### config.mk
export PLATFORM = ihp-sg13g2
export DESIGN_NAME = palindrome_digit_feeder
export DESIGN_NICKNAME = d
export VERILOG_FILES = /design/src/rtl/palin_pkg.sv /design/src/rtl/palindrome_digit_feeder_rise_detect.sv /design/src/rtl/palindrome_digit_feeder.sv
export SDC_FILE = /design/constraint.sdc
export NUM_CORES = 1
export LEC_CHECK = 0
export BUFFER_PORTS_ARGS = -buffer_cell sg13g2_buf_2
export CORE_UTILIZATION = 55
export DETAILED_ROUTE_END_ITERATION = 7
export PLACE_DENSITY = 0.78
export SLEW_MARGIN = 20
export SYNTH_ARGS = -nofsm -noshare
export SYNTH_HDL_FRONTEND = slang
export SYNTH_SLANG_ARGS = --single-unit
### constraint.sdc
create_clock -name i_clk -period 2.4 [get_ports i_clk]
set_clock_uncertainty 0.15 [all_clocks]
set_input_delay 0.12 -clock i_clk [delete_from_list [all_inputs] [get_ports i_clk]]
set_output_delay 0.12 -clock i_clk [all_outputs]
set_load 0.05 [all_outputs]
### src/rtl/palin_pkg.sv
// Shared definitions for the palindrome digit feeder and detector: widths,
// FSM state encoding and digit extraction helpers.
package palin_pkg;

    localparam int DIGIT_W      = 4;
    localparam int NUM_DIGITS   = 16;
    localparam int SEQ_W        = DIGIT_W * NUM_DIGITS;
    localparam int LEN_W        = 4;
    localparam int CLEAR_CYCLES = 2;

    typedef enum logic [1:0] {
        IDLE   = 2'd0,
        CLEAR  = 2'd1,
        STREAM = 2'd2,
        DONE   = 2'd3
    } state_t;

    // Digit 0 lives in the most significant nibble of the packed sequence.
    function automatic logic [DIGIT_W-1:0] head_digit(input logic [SEQ_W-1:0] seq);
        return seq[SEQ_W-1 -: DIGIT_W];
    endfunction

    function automatic logic [SEQ_W-1:0] drop_head(input logic [SEQ_W-1:0] seq);
        return {seq[SEQ_W-DIGIT_W-1:0], {DIGIT_W{1'b0}}};
    endfunction

endpackage

### src/rtl/palindrome_digit_feeder_rise_detect.sv
// Rising-edge detector: keeps the previous input sample in a register and
// flags the cycle in which the input is high but was low on the prior edge.
module rise_detect (
    input  logic i_clk,
    input  logic i_reset,
    input  logic i_d,
    output logic o_rise
);

    logic r_q;

    // Previous-sample register.
    always_ff @(posedge i_clk) begin
        if (i_reset) begin
            r_q <= 1'b0;
        end else begin
            r_q <= i_d;
        end
    end

    assign o_rise = i_d & ~r_q;

endmodule

### src/rtl/palindrome_digit_feeder.sv
// Captures a packed digit sequence on a start edge, pulses the detector clear,
// then streams the digits MSB-nibble first, one per clock, with valid/last flags.
module palindrome_digit_feeder
    import palin_pkg::*;
#(
    parameter int CLEAR_CYCLES_P = palin_pkg::CLEAR_CYCLES
) (
    input  logic               i_clk,
    input  logic               i_reset,
    input  logic               i_start,
    input  logic [LEN_W-1:0]   i_len_in,
    input  logic [SEQ_W-1:0]   i_seq_in,
    output logic [DIGIT_W-1:0] o_digit_out,
    output logic               o_digit_valid,
    output logic               o_digit_last,
    output logic               o_det_clear,
    output logic [LEN_W-1:0]   o_len_out,
    output logic [LEN_W-1:0]   o_sent_count,
    output logic               o_busy
);

    localparam int                CLR_W    = $clog2(CLEAR_CYCLES_P) + 1;
    localparam logic [CLR_W-1:0]  CLR_LAST = CLR_W'(CLEAR_CYCLES_P - 1);

    state_t             r_state;
    logic [SEQ_W-1:0]   r_shadow;
    logic [CLR_W-1:0]   r_clr_cnt;
    logic [DIGIT_W-1:0] r_digit;
    logic               r_valid;
    logic               r_last;
    logic               r_det_clear;
    logic [LEN_W-1:0]   r_len;
    logic [LEN_W-1:0]   r_sent;
    logic               r_busy;

    state_t             w_state;
    logic [SEQ_W-1:0]   w_shadow;
    logic [CLR_W-1:0]   w_clr_cnt;
    logic [DIGIT_W-1:0] w_digit;
    logic               w_valid;
    logic               w_last;
    logic               w_det_clear;
    logic [LEN_W-1:0]   w_len;
    logic [LEN_W-1:0]   w_sent;
    logic               w_busy;
    logic               w_trigger;
    logic [LEN_W-1:0]   w_sent_inc;

    rise_detect u_rise_detect (
        .i_clk   (i_clk),
        .i_reset (i_reset),
        .i_d     (i_start),
        .o_rise  (w_trigger)
    );

    // r_sent never exceeds 14 while streaming, so the increment cannot wrap.
    assign w_sent_inc = r_sent + LEN_W'(1);

    // State and registered-output update.
    always_ff @(posedge i_clk) begin
        if (i_reset) begin
            r_state     <= IDLE;
            r_shadow    <= '0;
            r_clr_cnt   <= '0;
            r_digit     <= '0;
            r_valid     <= 1'b0;
            r_last      <= 1'b0;
            r_det_clear <= 1'b0;
            r_len       <= '0;
            r_sent      <= '0;
            r_busy      <= 1'b0;
        end else begin
            r_state     <= w_state;
            r_shadow    <= w_shadow;
            r_clr_cnt   <= w_clr_cnt;
            r_digit     <= w_digit;
            r_valid     <= w_valid;
            r_last      <= w_last;
            r_det_clear <= w_det_clear;
            r_len       <= w_len;
            r_sent      <= w_sent;
            r_busy      <= w_busy;
        end
    end

    // Next-state logic; outputs are computed one cycle ahead so they leave registers.
    always_comb begin
        w_state     = r_state;
        w_shadow    = r_shadow;
        w_clr_cnt   = r_clr_cnt;
        w_digit     = r_digit;
        w_valid     = r_valid;
        w_last      = r_last;
        w_det_clear = r_det_clear;
        w_len       = r_len;
        w_sent      = r_sent;
        w_busy      = r_busy;

        case (r_state)
            IDLE, DONE: begin
                if (w_trigger) begin
                    w_state     = CLEAR;
                    w_shadow    = i_seq_in;
                    w_len       = i_len_in;
                    w_sent      = '0;
                    w_clr_cnt   = '0;
                    w_det_clear = 1'b1;
                    w_busy      = 1'b1;
                    w_valid     = 1'b0;
                    w_digit     = '0;
                    w_last      = 1'b0;
                end else begin
                    w_det_clear = 1'b0;
                    w_busy      = 1'b0;
                    w_valid     = 1'b0;
                    w_digit     = '0;
                    w_last      = 1'b0;
                end
            end

            CLEAR: begin
                if (r_clr_cnt == CLR_LAST) begin
                    w_det_clear = 1'b0;
                    w_clr_cnt   = '0;
                    if (r_len == LEN_W'(0)) begin
                        w_state = DONE;
                        w_busy  = 1'b0;
                    end else begin
                        w_state  = STREAM;
                        w_valid  = 1'b1;
                        w_digit  = head_digit(r_shadow);
                        w_last   = (r_len == LEN_W'(1));
                        w_shadow = drop_head(r_shadow);
                    end
                end else begin
                    w_clr_cnt = r_clr_cnt + CLR_W'(1);
                end
            end

            STREAM: begin
                w_sent = (r_sent == r_len) ? r_sent : w_sent_inc;
                if (w_sent_inc == r_len) begin
                    w_state = DONE;
                    w_valid = 1'b0;
                    w_digit = '0;
                    w_last  = 1'b0;
                    w_busy  = 1'b0;
                end else begin
                    w_valid  = 1'b1;
                    w_digit  = head_digit(r_shadow);
                    w_last   = (w_sent_inc == (r_len - LEN_W'(1)));
                    w_shadow = drop_head(r_shadow);
                end
            end

            default: begin
                w_state     = IDLE;
                w_valid     = 1'b0;
                w_digit     = '0;
                w_last      = 1'b0;
                w_det_clear = 1'b0;
                w_busy      = 1'b0;
            end
        endcase
    end

    assign o_digit_out   = r_digit;
    assign o_digit_valid = r_valid;
    assign o_digit_last  = r_last;
    assign o_det_clear   = r_det_clear;
    assign o_len_out     = r_len;
    assign o_sent_count  = r_sent;
    assign o_busy        = r_busy;

endmodule

==> reports/summary.md <==
## Setup path
* 11 — reg2reg path depth
* reg -> reg — worst setup path class
* flop — type of element capturing the critical path
* 7 — critical-path maximum fanout
* 2.32 ns — Data arrival, critical path
* 0.14 ns — reg-to-reg slack, setup
* flop — category of the worst setup path launch point
* r_shadow[12] — endpoint of the worst-slack reg-to-reg timing path
* o_sent_count[0] — Reg2Reg Launch Point
* 2.46 ns — WP data required

## Floorplan
* 34 — standard-cell row count
* 0 — number of tap cells inserted
* 167 um — die width
* 167 um — Die Span Y
* 87 — Ports
* 0.0170 mm2 — floorplan core area
* 0.0280 mm2 — floorplan die area
* 56.9% — effective utilization at floorplan

## STA
* 0 — Final Hold Violating Endpoints
* 0.140 ns — setup ws final
* 0 — Final Setup Violations
* 0 ns — setup tns final
* 0 — number of max-slew violations in the final report
* 0.333 ns — transition time at the pin with the least slew margin
* 1 — number of max-fanout violations in the final report
* no — unrepaired setup endpoints after global routing
* 94.2% — ratio of final minimum period to clock period
* 86.7% — tightest slew margin relative to the limit
* 2.26 ns — crit path time final
* 443 MHz — Achievable Freq
* 0.148 ns — worst hold margin

## Clocking
* 0.33 ns — latest clock arrival within the worst-skew pair
* 17 — CTS Buf Count
* 0 — post-CTS setup buffer count
* 2 — maximum number of buffers from clock root to sink
* 85 — total number of clock tree sinks
* 4 — H-tree levels
* buf_4 — clock root buffer
* built — CTS tree
* 0.04 ns — post-CTS clock slew at the launch and capture registers of the worst setup and hold paths

## Synth
* dfrbpq_1 — library cell with the largest summed area after synthesis
* 85 — FF+latch count, synth
* 1 — Synthesis Warnings
* 43.2% — sequential-to-total area share from yosys stat
* dfrbpq_1 — commonest register cell after synthesis
* dfrbpq_1, nor2_1, inv_1, a221oi_1, and3_1 — commonest cells in the synthesized netlist
* dfrbpq_1 — dominant cell by count in the synthesized netlist
* 16.7 um2 — Mean Syn Cell Area
* 579 — cell count after synthesis
* 43.2% — top-area cell type share of the netlist area
* 29 — count of unique library cells instantiated by Yosys
* dfrbpq_1, a221oi_1, nor3_2 — most area-consuming cells after synthesis
* 0.00965 mm2 — netlist area before placement

## Min path
* reg -> reg — HP Class
* 2 — Hold Crit Depth
* r_clr_cnt[1] — hold path startpoint
* r_clr_cnt[1] — sink of the worst hold path

## Global route
* 9.64% — GRT Util Overall
* 17 — largest net degree at the start of global routing
* 31.7 mm — global-route wire length before repair
* 0 — residual overflow from global routing
* 0 — antenna violations before repair
* 4970 — number of global-route vias before repair

## Outcome
* finished, violations left — outcome
* max-fanout violations — violated checks

## Power and ir drop
* 3.25 mV — peak supply drop
* 300 mW/mm2 — cell area power density
* 372 nW — cell leakage power

## Route
* 7.75 mm — Metal3 routed WL
* 22.4 um — average wire per standard cell
* 4 — 1st-pass router iterations
* 5.62 — vias per cell
* 399 — First DRT Iteration DRCs
* 11.2 mm — WL Metal2
* Metal4 — uppermost routed layer
* 4931 — number of vias after detailed routing
* 0 — # DRC
* 19.6 mm — total wire length
* 0 — post-route antenna net violation count
* 672 um — detailed-routed wire length on Metal4

## Place
* 14.0 mm — Detail Placement HPWL
* 0.449 ns — worst setup slack before clock tree synthesis
* 0.0107 mm2 — post-place instance area
* 0.493 — placer's final routability congestion estimate
* 86 — count of buffers inserted at the top-level ports

## Flow run
* 0 — Max-Cap Viols

## Final layout
* 28.3% — Layout area overhead
* 73.0% — final standard cell utilization of the core
* 0.0124 mm2 — summed area of non-filler cells in the final layout
* 939 — final layout net count
* 0 — Antenna Cells
* 18.7% — fraction of final layout cells with drive strength greater than 1

[worst max path at each step]
| stage | start | end | slack, ns | cells after the start |
|---|---|---|---|---|
| after floorplan | o_sent_count[0] | r_shadow[12] | 0.68 | 10 |
| final | o_sent_count[0] | r_shadow[12] | 0.14 | 11 |
| after global routing | o_sent_count[0] | r_shadow[12] | 0.002 | 11 |
| after detailed placement | r_state[0] | r_shadow[22] | 0.45 | 9 |
| after global placement | r_state[0] | r_shadow[21] | 0.53 | 9 |
| after CTS | o_sent_count[0] | r_shadow[12] | 0.15 | 11 |
[final cells by class]
cell class | count | area (um2)
clock buffer | 17 | 392
multi-input combinational | 364 | 4150
clock inverter | 11 | 59.9
fill | 771 | 4590
tie | 85 | 617
sequential | 85 | 4160
timing repair buffer | 250 | 2650
inverter | 65 | 354
[metrics by stage]
step	cells	total power [mW]
global placement	777	2.72
global route	877	3.86
CTS	877	3.72
detailed placement	777	2.74
floorplan	663	2.62
finish	877	3.72
[report_power, final]
part	switching (mW)	internal (mW)	total, mW
Sequential	0.0284	2.10	2.13
Clock	0.390	0.516	0.907
Combinational	0.365	0.320	0.685
[what timing repair did]
action | 4_1_cts | 5_1_grt
hold buffers | 72 | 0
hold endpoints to repair | 73 | 0
setup endpoints to repair | 0 | 1
resized for setup | 0 | 1
[sequential cells by signal (all words and copies together), names as in the netlist]
name and count:
o_digit_last 1, o_digit_out 4, u_rise_detect.r_q 1, o_len_out 4, r_clr_cnt 2, r_shadow 64, r_state 2, o_busy 1
o_det_clear 1, o_digit_valid 1, o_sent_count 4
[layer usage]
metal | vias to the layer above | GRT usage, %
Metal5 | - | 0
Metal4 | 0 | 0.0975
Metal3 | 134 | 13.2
Metal2 | 2216 | 26.9
Metal1 | 2581 | -
[logic make-up (layout without fill, tap and decap cells)]
kind of cell,after synthesis,in the layout,share of synthesized area (%)
buffers and inverters,129,343,13.8
other,1,85,0.0752
and+or+nand+nor,262,262,29.4
xor gates and xnor gates,7,7,1.05
AOI/OAI and AO/OA,95,95,12.5
DFF,85,85,43.2
[placed cells by master (no fill, tap or decap), types with 17 or more instances in the layout]
| cell | synthesis | layout |
|---|---|---|
| nor3_2 | 51 | 51 |
| buf_2 | 4 | 90 |
| inv_1 | 65 | 76 |
| nor3_1 | 21 | 21 |
| dlygate4sd3_1 | 0 | 72 |
| and3_1 | 62 | 62 |
| tiehi | 1 | 85 |
| buf_1 | 32 | 86 |
| a21oi_1 | 17 | 17 |
| nand2_1 | 21 | 21 |
| dfrbpq_1 | 85 | 85 |
| a221oi_1 | 63 | 63 |
| nor2_1 | 68 | 68 |
[worst max-delay path, cell delays in order (launching register included)]
cell and delay [ns]:
dfrbpq_1 0.23, buf_1 0.16, nand2_2 0.09, nor3_1 0.17, a221oi_1 0.15, a221oi_1 0.17, buf_2 0.13, buf_1 0.16
buf_2 0.16, a221oi_1 0.11, nor3_2 0.08, dlygate4sd3_1 0.38
Note: power is estimated with default switching activity, not from simulation.
